## src/rtl/lsu_pkg.sv

```systemverilog
// Shared encodings and helpers for the load/store unit.
package lsu_pkg;

  typedef enum logic [2:0] {
    OP_LB  = 3'd0,
    OP_LBU = 3'd1,
    OP_LH  = 3'd2,
    OP_LHU = 3'd3,
    OP_LW  = 3'd4,
    OP_SB  = 3'd5,
    OP_SH  = 3'd6,
    OP_SW  = 3'd7
  } op_t;

  typedef enum logic [1:0] {
    IDLE  = 2'd0,
    READ  = 2'd1,
    WRITE = 2'd2
  } state_t;

  localparam logic [1:0] SIZE_BYTE = 2'd0;
  localparam logic [1:0] SIZE_HALF = 2'd1;
  localparam logic [1:0] SIZE_WORD = 2'd2;

  function automatic logic is_store(input op_t op);
    return (op == OP_SB) || (op == OP_SH) || (op == OP_SW);
  endfunction

  function automatic logic [1:0] access_size(input op_t op);
    case (op)
      OP_LB, OP_LBU, OP_SB: return SIZE_BYTE;
      OP_LH, OP_LHU, OP_SH: return SIZE_HALF;
      default:              return SIZE_WORD;
    endcase
  endfunction

endpackage

```

## src/rtl/lane_align.sv

```systemverilog
// Big-endian lane handling: extract/extend for loads, lane merge for sub-word stores.
module lane_align
  import lsu_pkg::*;
(
  input  op_t         op,
  input  logic [1:0]  offset,
  input  logic [31:0] readWord,
  input  logic [15:0] storeLow,
  output logic [31:0] loadValue,
  output logic [31:0] mergedWord
);

  logic [7:0]  byteLane;
  logic [15:0] halfLane;

  // Pick the addressed lane, extend it for loads and splice the store lane into the read word
  always_comb begin
    byteLane   = 8'h00;
    halfLane   = 16'h0000;
    loadValue  = readWord;
    mergedWord = readWord;

    case (offset)
      2'd0:    byteLane = readWord[31:24];
      2'd1:    byteLane = readWord[23:16];
      2'd2:    byteLane = readWord[15:8];
      default: byteLane = readWord[7:0];
    endcase
    halfLane = offset[1] ? readWord[15:0] : readWord[31:16];

    case (op)
      OP_LB:   loadValue = {{24{byteLane[7]}}, byteLane};
      OP_LBU:  loadValue = {24'h000000, byteLane};
      OP_LH:   loadValue = {{16{halfLane[15]}}, halfLane};
      OP_LHU:  loadValue = {16'h0000, halfLane};
      default: loadValue = readWord;
    endcase

    case (op)
      OP_SB: begin
        case (offset)
          2'd0:    mergedWord[31:24] = storeLow[7:0];
          2'd1:    mergedWord[23:16] = storeLow[7:0];
          2'd2:    mergedWord[15:8]  = storeLow[7:0];
          default: mergedWord[7:0]   = storeLow[7:0];
        endcase
      end
      OP_SH: begin
        if (offset[1]) mergedWord[15:0] = storeLow;
        else           mergedWord[31:16] = storeLow;
      end
      default: mergedWord = readWord;
    endcase
  end

endmodule

```

## src/rtl/load_store_unit.sv

```systemverilog
// Load/store initiator: validates a request, then runs READ and/or WRITE against word memory.
module load_store_unit
  import lsu_pkg::*;
#(
  parameter int DMSize = 1024
) (
  input  logic        clock,
  input  logic        reset_n,
  input  logic        Start,
  input  logic [2:0]  Op,
  input  logic [31:0] Addr,
  input  logic [31:0] StoreData,
  output logic        Busy,
  output logic        Done,
  output logic        Error,
  output logic [31:0] LoadData,
  output logic        MemoryRead,
  output logic        MemoryWrite,
  output logic [31:0] Address,
  output logic [31:0] MemWriteData,
  input  logic [31:0] MemReadData
);

  localparam logic [31:0] LastWord = 32'(DMSize - 4);

  state_t      state, nextState;
  logic        errPending, nextErrPending;
  logic        accept;
  logic        reqError;
  op_t         reqOp;
  op_t         opReg;
  logic [1:0]  offsetReg;
  logic [15:0] storeLow;
  logic [31:0] wordAddr;
  logic [31:0] loadValue;
  logic [31:0] mergedWord;

  assign reqOp    = op_t'(Op);
  assign wordAddr = {Addr[31:2], 2'b00};

  // Reject misaligned requests and any word beyond the end of memory
  always_comb begin
    reqError = 1'b0;
    case (access_size(reqOp))
      SIZE_WORD: reqError = (Addr[1:0] != 2'b00);
      SIZE_HALF: reqError = Addr[0];
      default:   reqError = 1'b0;
    endcase
    if (wordAddr > LastWord) reqError = 1'b1;
  end

  // Next-state decode; a rejected request stays idle and reports one cycle later
  always_comb begin
    nextState      = state;
    nextErrPending = 1'b0;
    accept         = 1'b0;
    case (state)
      IDLE: begin
        if (Start) begin
          if (reqError) begin
            nextErrPending = 1'b1;
          end else begin
            accept    = 1'b1;
            nextState = (reqOp == OP_SW) ? WRITE : READ;
          end
        end
      end
      READ:    nextState = is_store(opReg) ? WRITE : IDLE;
      WRITE:   nextState = IDLE;
      default: nextState = IDLE;
    endcase
  end

  // State register and pending-error flag
  always_ff @(posedge clock) begin
    if (!reset_n) begin
      state      <= IDLE;
      errPending <= 1'b0;
    end else begin
      state      <= nextState;
      errPending <= nextErrPending;
    end
  end

  // Request latches, memory-side registers, load result and completion pulse
  always_ff @(posedge clock) begin
    if (!reset_n) begin
      opReg        <= OP_LB;
      offsetReg    <= 2'b00;
      storeLow     <= 16'h0000;
      Address      <= 32'h0;
      MemWriteData <= 32'h0;
      LoadData     <= 32'h0;
      Done         <= 1'b0;
      Error        <= 1'b0;
    end else begin
      Done  <= errPending || (state == WRITE) || ((state == READ) && !is_store(opReg));
      Error <= errPending;
      if (accept) begin
        opReg     <= reqOp;
        offsetReg <= Addr[1:0];
        storeLow  <= StoreData[15:0];
        Address   <= wordAddr;
        if (reqOp == OP_SW) MemWriteData <= StoreData;
      end
      if (state == READ) begin
        if (is_store(opReg)) MemWriteData <= mergedWord;
        else                 LoadData     <= loadValue;
      end
    end
  end

  assign Busy        = (state != IDLE);
  assign MemoryRead  = (state == READ);
  assign MemoryWrite = (state == WRITE);

  lane_align u_laneAlign (
    .op        (opReg),
    .offset    (offsetReg),
    .readWord  (MemReadData),
    .storeLow  (storeLow),
    .loadValue (loadValue),
    .mergedWord(mergedWord)
  );

endmodule

```

## config.mk

```make
export PLATFORM = asap7
export DESIGN_NAME = load_store_unit
export DESIGN_NICKNAME = d
export VERILOG_FILES = /design/src/rtl/lsu_pkg.sv /design/src/rtl/lane_align.sv /design/src/rtl/load_store_unit.sv
export SDC_FILE = /design/constraint.sdc
export NUM_CORES = 1
export LEC_CHECK = 0
export ABC_AREA = 1
export BUFFER_PORTS_ARGS = -buffer_cell BUFx3_ASAP7_75t_R
export CORE_ASPECT_RATIO = 0.7
export CORE_MARGIN = 1
export CORE_UTILIZATION = 40
export CORNER = BC
export DETAILED_ROUTE_END_ITERATION = 7
export GPL_ROUTABILITY_DRIVEN = 0
export GPL_TIMING_DRIVEN = 1
export REMOVE_ABC_BUFFERS = 1
export SYNTH_ARGS = -nofsm -noshare
export SYNTH_HDL_FRONTEND = slang
export SYNTH_SLANG_ARGS = --single-unit
```

## constraint.sdc

```tcl
# times in ps, capacitances in fF
create_clock -name clock -period 260 [get_ports clock]
set_input_delay 52 -clock clock [delete_from_list [all_inputs] [get_ports clock]]
set_output_delay 52 -clock clock [all_outputs]
set_load 5 [all_outputs]
```

==> results of run 1 <==
==> cell usage after synthesis (3+ instances only) <==
master	instances
INVx1	163
DFFHQNx1	120
OA21x2	91
NOR2x1	89
AOI21x1	69
AO21x1	64
OAI21x1	60
AND2x2	54
BUFx2	41
AND3x1	37
NAND2x1	34
BUFx6f	9
AO22x1	7
AOI221x1	7
AOI22x1	7
BUFx3	7
NOR3x1	7
AOI211x1	6
OAI22x1	4
INVx2	3
NOR2x2	3
==> registers in the layout (all words and copies together), names as in the netlist <==
register,count
offsetReg,2
LoadData,32
storeLow,16
MemWriteData,32
Done,1
Error,1
errPending,1
Address,30
opReg,3
state,2
==> area by class of cell <==
class | count | area (um2) | share of cell area
well taps | 98 | 2.86 | 0.0221
tie cells | 2 | 0.0875 | 0.000676
repair buffers | 234 | 20.7 | 0.160
clock inverters | 1 | 0.0729 | 0.000564
inverters | 170 | 7.67 | 0.0593
flip-flops and latches | 120 | 35.0 | 0.271
clock buffers | 28 | 6.27 | 0.0485
multi-input cells | 550 | 56.7 | 0.438
==> worst max-delay path, stage by stage, from the launching register on <==
cell and delay, ps:
DFFHQNx1 57, BUFx3 27, AOI21x1 14, INVx1 8, AND2x2 16, INVx1 17, BUFx6f 26, AO21x1 27
AOI21x1 9
==> cells by family (layout without fill, tap and decap cells) <==
logic type	count (synthesis)	count (layout)	synth area share
AND/OR/NAND/NOR	232	232	0.204
other	1	2	0.000419
flip-flops	120	120	0.335
buffers and inverters	228	433	0.122
AO/OA/AOI/OAI	318	318	0.339
==> per-layer routing <==
metal	part of all wire	vias to the layer above	GRT usage
M6	0	0	0
M4	0.11	110	0.0463
M3	0.40	462	0.160
M1	-	3277	-
M7	0	-	0
M2	0.45	4318	0.252
M5	0.040	0	0.0285
==> power breakdown <==
group,total (W),internal (W),switching [W]
Clock,0.000985,0.000686,0.000299
Combinational,0.000148,0.0000704,0.0000771
Sequential,0.000699,0.000698,0.000000326
==> what timing repair did <==
item / in CTS / in global routing
setup buffers: 0 / 0
hold buffers: 0 / 4
resized for setup: 0 / 0
endpoints found under the hold margin: 0 / 4
setup endpoints to repair: 0 / 0
==> metrics by stage <==
stage / setup WS (ps) / hold WS (ps)
3_3_place_gp: 36.5 / 36.2
4_1_cts: 34.2 / 1.45
2_1_floorplan: -166 / 35.0
5_1_grt: 19.8 / 0.0260
6_report: 29.1 / 3.25
3_5_place_dp: 31.5 / 36.3
==> how the worst max path moves through the flow <==
| stage | from | endpoint | slack [ps] | depth (start not counted) |
|---|---|---|---|---|
| 6_report | opReg[2] | LoadData[19] | 29 | 8 |
| 2_1_floorplan | opReg[2] | MemWriteData[16] | -166 | 6 |
| 3_3_place_gp | opReg[2] | MemWriteData[16] | 37 | 8 |
| 3_5_place_dp | opReg[2] | MemWriteData[12] | 32 | 8 |
| 4_1_cts | opReg[2] | MemWriteData[12] | 34 | 8 |
| 5_1_grt | opReg[2] | LoadData[12] | 20 | 8 |
==> summary.txt, run 1 <==
Run status
  • Status: completed

Logic synthesis
  • Synth area leader: DFFHQNx1
  • Post-Syn Area per Cell: 0.116 um2
  • Mapped cell area: 104 um2
  • Yosys warns: 1
  • Top post-synthesis cells by area: DFFHQNx1, OA21x2, AOI21x1
  • Async set or reset register ratio after synthesis: 0
  • Seq cells post-synth: 120
  • Sequential share of the synthesized area: 0.335
  • Post-synth top area share: 0.335
  • Distinct cells, synth: 33
  • Post-synthesis cell count: 899
  • Most common flop cell mapped by yosys: DFFHQNx1

Cells and area
  • Leading cell type in the layout, fill and taps excluded: BUFx3
  • ANT cells: 0
  • Final Util: 0.507
  • Final non-filler cell area: 129 um2
  • Commonest non-fill, non-tap cells in the layout: BUFx3, INVx1, DFFHQNx1
  • Share of layout cells above drive strength 1: 0.383
  • Fill count: 1444
  • Area grow syn2layout: 23.9%
  • Non-filler cells, final: 1203
  • Final #Nets: 1197

Worst setup path
  • Worst-path fanout max: 37
  • R2R depth: 8
  • CP Launch Type: flop
  • Worst Path Arrival: 281 ps
  • Worst setup EP type: flop
  • Worst R2R Start: opReg[2]
  • R2R Setup Slk: 29 ps
  • Data required, critical path: 310 ps
  • Crit path kind: reg -> reg
  • FF-to-FF End: LoadData[19]

Clock tree
  • CTS tree: built
  • CTS sink cnt: 120
  • H-tree Lvls: 4
  • Cts bufs inserted: 17
  • Clock root buffer: BUFx4
  • Worst-path clk slew: 11 ps
  • Worst skew pair latency: 62 ps
  • Clock Tree Buf Depth: 2

Die
  • Row Count: 49
  • Die X: 21.3 um
  • Initial Util: 0.409
  • Core area: 255 um2
  • I/O Pins: 203
  • Die H: 15.5 um
  • Die area: 331 um2

Timing
  • Ratio of final minimum period to clock period: 0.888
  • Hold Vio Cnt, Final: 0
  • Max Clk Rate: 4330 MHz
  • Skew final: 3.38 ps
  • Final Critical Period: 231 ps
  • Worst-Margin Slew: 99.2 ps
  • Setup_tns: 0 ps
  • RSZ-0062 raised after global routing: no
  • Rel. slew slack: 0.690
  • Fin. max-slew vios: 0
  • Final setup viols: 0

Route
  • DRT antenna net count: 0
  • DRT Pass-1 Iters: 4
  • DR WL M3: 1070 um
  • WL final: 2670 um
  • DR vias/cell: 6.79
  • Routed M2 length: 1190 um
  • Vias: 8167
  • Wire per inst: 2.22 um
  • Remaining DRCs: 0
  • Iter 0 DRT Violations: 208
  • DR WL M4: 295 um

Min path
  • Hold depth: 2
  • Hold Crit Class: in -> reg
  • Worst Hold Launch: Addr[5]
  • WHS Endpoint: Address[5]

GRT
  • Grt total ovfl: 0
  • Gr usage total: 0.0983
  • Pin count of the biggest net entering global routing: 46
  • First-pass GRT wire length: 4070 um
  • Vias in the first global route: 7471

Power and ir drop
  • Power Total: 0.00183 W
  • Worst VDD drop: 7.46 mV
  • P per Cell Area: 14200 mW/mm2
  • Lkg Pwr: 89.6 nW

Place
  • Placed cell area: 123 um2
  • Port bufs: 200
  • DP Cell Count: 1170
  • Post-detail-place hpwl: 2100 um

Run
  • Max_cap viols: 0
(Power assumes the default switching activity.)
==> inputs of run 2 (changes only) <==
Settings changed: CORE_MARGIN 1 to 3, SYNTH_HIERARCHICAL from default to 1, SYNTH_MINIMUM_KEEP_SIZE from default to 0.
==> run 2 against run 1 <==
Wire length is 20% higher. Sequential power hardly changed. Count of clock-buffer cells in the layout is 4 lower. Synthesized cell count is 8.2% higher. Critical path depth is 3 higher. Combinational power hardly changed. Clock skew is 0.86 ps higher.
==> summary.txt, run 2 <==
GRT
  • First-pass GRT wire length: 4710 um
  • Pin count of the biggest net entering global routing: 64
  • Vias in the first global route: 8051
  • Gr usage total: 0.0724
  • Grt total ovfl: 0

Clock tree
  • Worst-path clk slew: 12 ps
  • Postcts setup bufs: 0
  • Cts bufs inserted: 17
  • H-tree Lvls: 4
  • Clock root buffer: BUFx4
  • CTS Hold Bufs: 18
  • CTS sink cnt: 120
  • PostCTS Resize Cnt: 0
  • CTS tree: built
  • Worst skew pair latency: 64 ps
  • Clock Tree Buf Depth: 2

Logic synthesis
  • Post-synthesis cell count: 973
  • Post-synth top cells: NAND2x1, INVx1, DFFHQNx1, AOI21x1, NOR2x1
  • Mapped cell area: 114 um2
  • Post-synth top area share: 0.306
  • Post-Syn Area per Cell: 0.117 um2
  • Sequential share of the synthesized area: 0.306
  • Async set or reset register ratio after synthesis: 0
  • Most frequent cell after synthesis: NAND2x1
  • Most common flop cell mapped by yosys: DFFHQNx1
  • Distinct cells, synth: 26
  • Yosys warns: 33
  • Seq cells post-synth: 120
  • Top post-synthesis cells by area: DFFHQNx1, NAND2x1, AOI21x1
  • Synth area leader: DFFHQNx1

Min path
  • Hold depth: 3
  • Hold Crit Class: in -> reg
  • WHS Endpoint: MemWriteData[19]
  • Worst Hold Launch: StoreData[19]

Worst setup path
  • R2R Setup Slk: 19 ps
  • Critical path, cell by cell: INVx2 -> INVx2 -> NAND2x1 -> NOR2x2 -> NAND2x2 -> NAND2x2 -> NAND2x1 -> NAND2x1 -> AND3x1 -> AOI21x1 -> AOI21x1
  • Worst R2R Start: opReg[0]
  • Worst path slowest cell: DFFHQNx1
  • Worst Path Arrival: 290 ps
  • Worst-path fanout max: 11
  • CP dominant cell by count: NAND2x1
  • FF-to-FF End: MemWriteData[5]
  • R2R depth: 11
  • Crit path kind: reg -> reg
  • Data required, critical path: 309 ps
  • Crit-path max cell delay: 39 ps
  • Worst setup EP type: flop
  • CP Launch Type: flop

Cells and area
  • Top Registers: LoadData (32), MemWriteData (32), Address (30)
  • Final #Nets: 1302
  • Fill count: 1517
  • Non-filler cells, final: 1315
  • Share of layout cells above drive strength 1: 0.369
  • Commonest non-fill, non-tap cells in the layout: BUFx3, NAND2x1, INVx1
  • Area grow syn2layout: 24.5%
  • Leading cell type in the layout, fill and taps excluded: BUFx3
  • ANT cells: 0

Route
  • Vias: 8587
  • Iter 0 DRT Violations: 169
  • WL final: 3190 um
  • DRT antenna net count: 0
  • DR vias/cell: 6.53
  • DRT Pass-1 Iters: 4
  • Wire per inst: 2.43 um
  • Remaining DRCs: 0

Die
  • Die area: 528 um2
  • Die X: 26.2 um
  • I/O Pins: 203
  • Core area: 277 um2
  • Initial Util: 0.412
  • Row Count: 51
  • Die H: 20.1 um

Timing
  • Rel. slew slack: 0.669
  • Final setup viols: 0
  • Max Clk Rate: 4160 MHz
  • Hold Vio Cnt, Final: 0
  • Skew final: 4.24 ps
  • Worst-Margin Slew: 106 ps
  • Final Critical Period: 241 ps
  • Worst hold margin: 4.16 ps
  • Ratio of final minimum period to clock period: 0.926
  • Fin. max-slew vios: 0
  • RSZ-0062 raised after global routing: no

Run
  • Max_cap viols: 0

Run status
  • Status: completed

Power and ir drop
  • Worst VDD drop: 6.11 mV
  • P per Cell Area: 13300 mW/mm2
  • Lkg Pwr: 102 nW

Place
  • Post-detail-place hpwl: 2530 um
  • Port bufs: 200
  • DP Cell Count: 1244
run 2: cell count changes after synthesis, moves of 10 or more:
cell,delta
NAND2x1,+137
AO21x1,-54
OA21x2,-46
OAI21x1,-36
NAND3x1,+33
OA211x2,+32
AOI21x1,+30
AND3x1,+28
AND2x2,-17
BUFx2,-10
INVx1,-10
NAND3x2,+10
run 2: area by class of cell:
cell class / count / area [um2] / area share
Clock buffer: 24 / 5.86 / 0.0412
Clock inverter: 8 / 1.74 / 0.0122
Inverter: 162 / 7.25 / 0.0509
Multi-Input combinational cell: 628 / 65.8 / 0.462
Sequential cell: 120 / 35.0 / 0.246
Tap cell: 102 / 2.97 / 0.0209
Tie cell: 2 / 0.0875 / 0.000615
Timing Repair Buffer: 269 / 23.7 / 0.166
run 2: per-layer routing:
metal | GRT usage | vias to the layer above | routed length (um) | share of wire
M7 | 0 | - | 0 | 0
M6 | 0 | 0 | 0 | 0
M5 | 0.0400 | 4 | 266 | 0.083
M4 | 0.0463 | 140 | 379 | 0.12
M3 | 0.119 | 392 | 1310 | 0.41
M2 | 0.155 | 4548 | 1240 | 0.39
M1 | - | 3503 | - | -
run 2: worst max path at each step:
stage / startpoint / slack, ps / to / cells after the start
finish: opReg[0] / 19 / MemWriteData[5] / 11
global route: opReg[0] / 10 / MemWriteData[8] / 11
CTS: opReg[0] / 22 / MemWriteData[8] / 11
detailed placement: opReg[0] / 25 / MemWriteData[15] / 11
global placement: offsetReg[1] / 27 / MemWriteData[12] / 10
floorplan: opReg[2] / -153 / LoadData[0] / 5
run 2: stage by stage:
stage / TNS [ps] / worst slack [ps] / util / total power (W) / cell area (um2)
2_1_floorplan: -12741 / -153 / - / 0.000780 / 108
3_3_place_gp: 0 / 27.1 / 0.476 / 0.000858 / 132
3_5_place_dp: 0 / 24.7 / 0.476 / 0.000858 / 132
4_1_cts: 0 / 21.9 / 0.508 / 0.00189 / 141
5_1_grt: 0 / 10.4 / 0.513 / 0.00193 / 142
6_report: 0 / 19.3 / 0.513 / 0.00189 / 142
run 2: report_power, final:
part           switching (W)  internal [W]  leakage, nW
registers        0.000000353      0.000697         19.8
logic              0.0000742     0.0000767         75.8
clock network       0.000362      0.000677         6.51
run 2: worst max-delay path, delay by kind of cell, from the launching register on:
family / cells / cell delay, ps
DFF: 1 / 39
AOI/OAI and AO/OA: 2 / 18
buffers and inverters: 2 / 25
and+or+nand+nor: 7 / 139
run 2: cells by family (layout without fill, tap and decap cells):
family	Yosys count	in the layout	share of synthesized area
AND/OR/NAND/NOR	417	417	0.368
buffers and inverters	224	463	0.118
AO/OA/AOI/OAI	211	211	0.207
flip-flops	120	120	0.306
other	1	2	0.000383
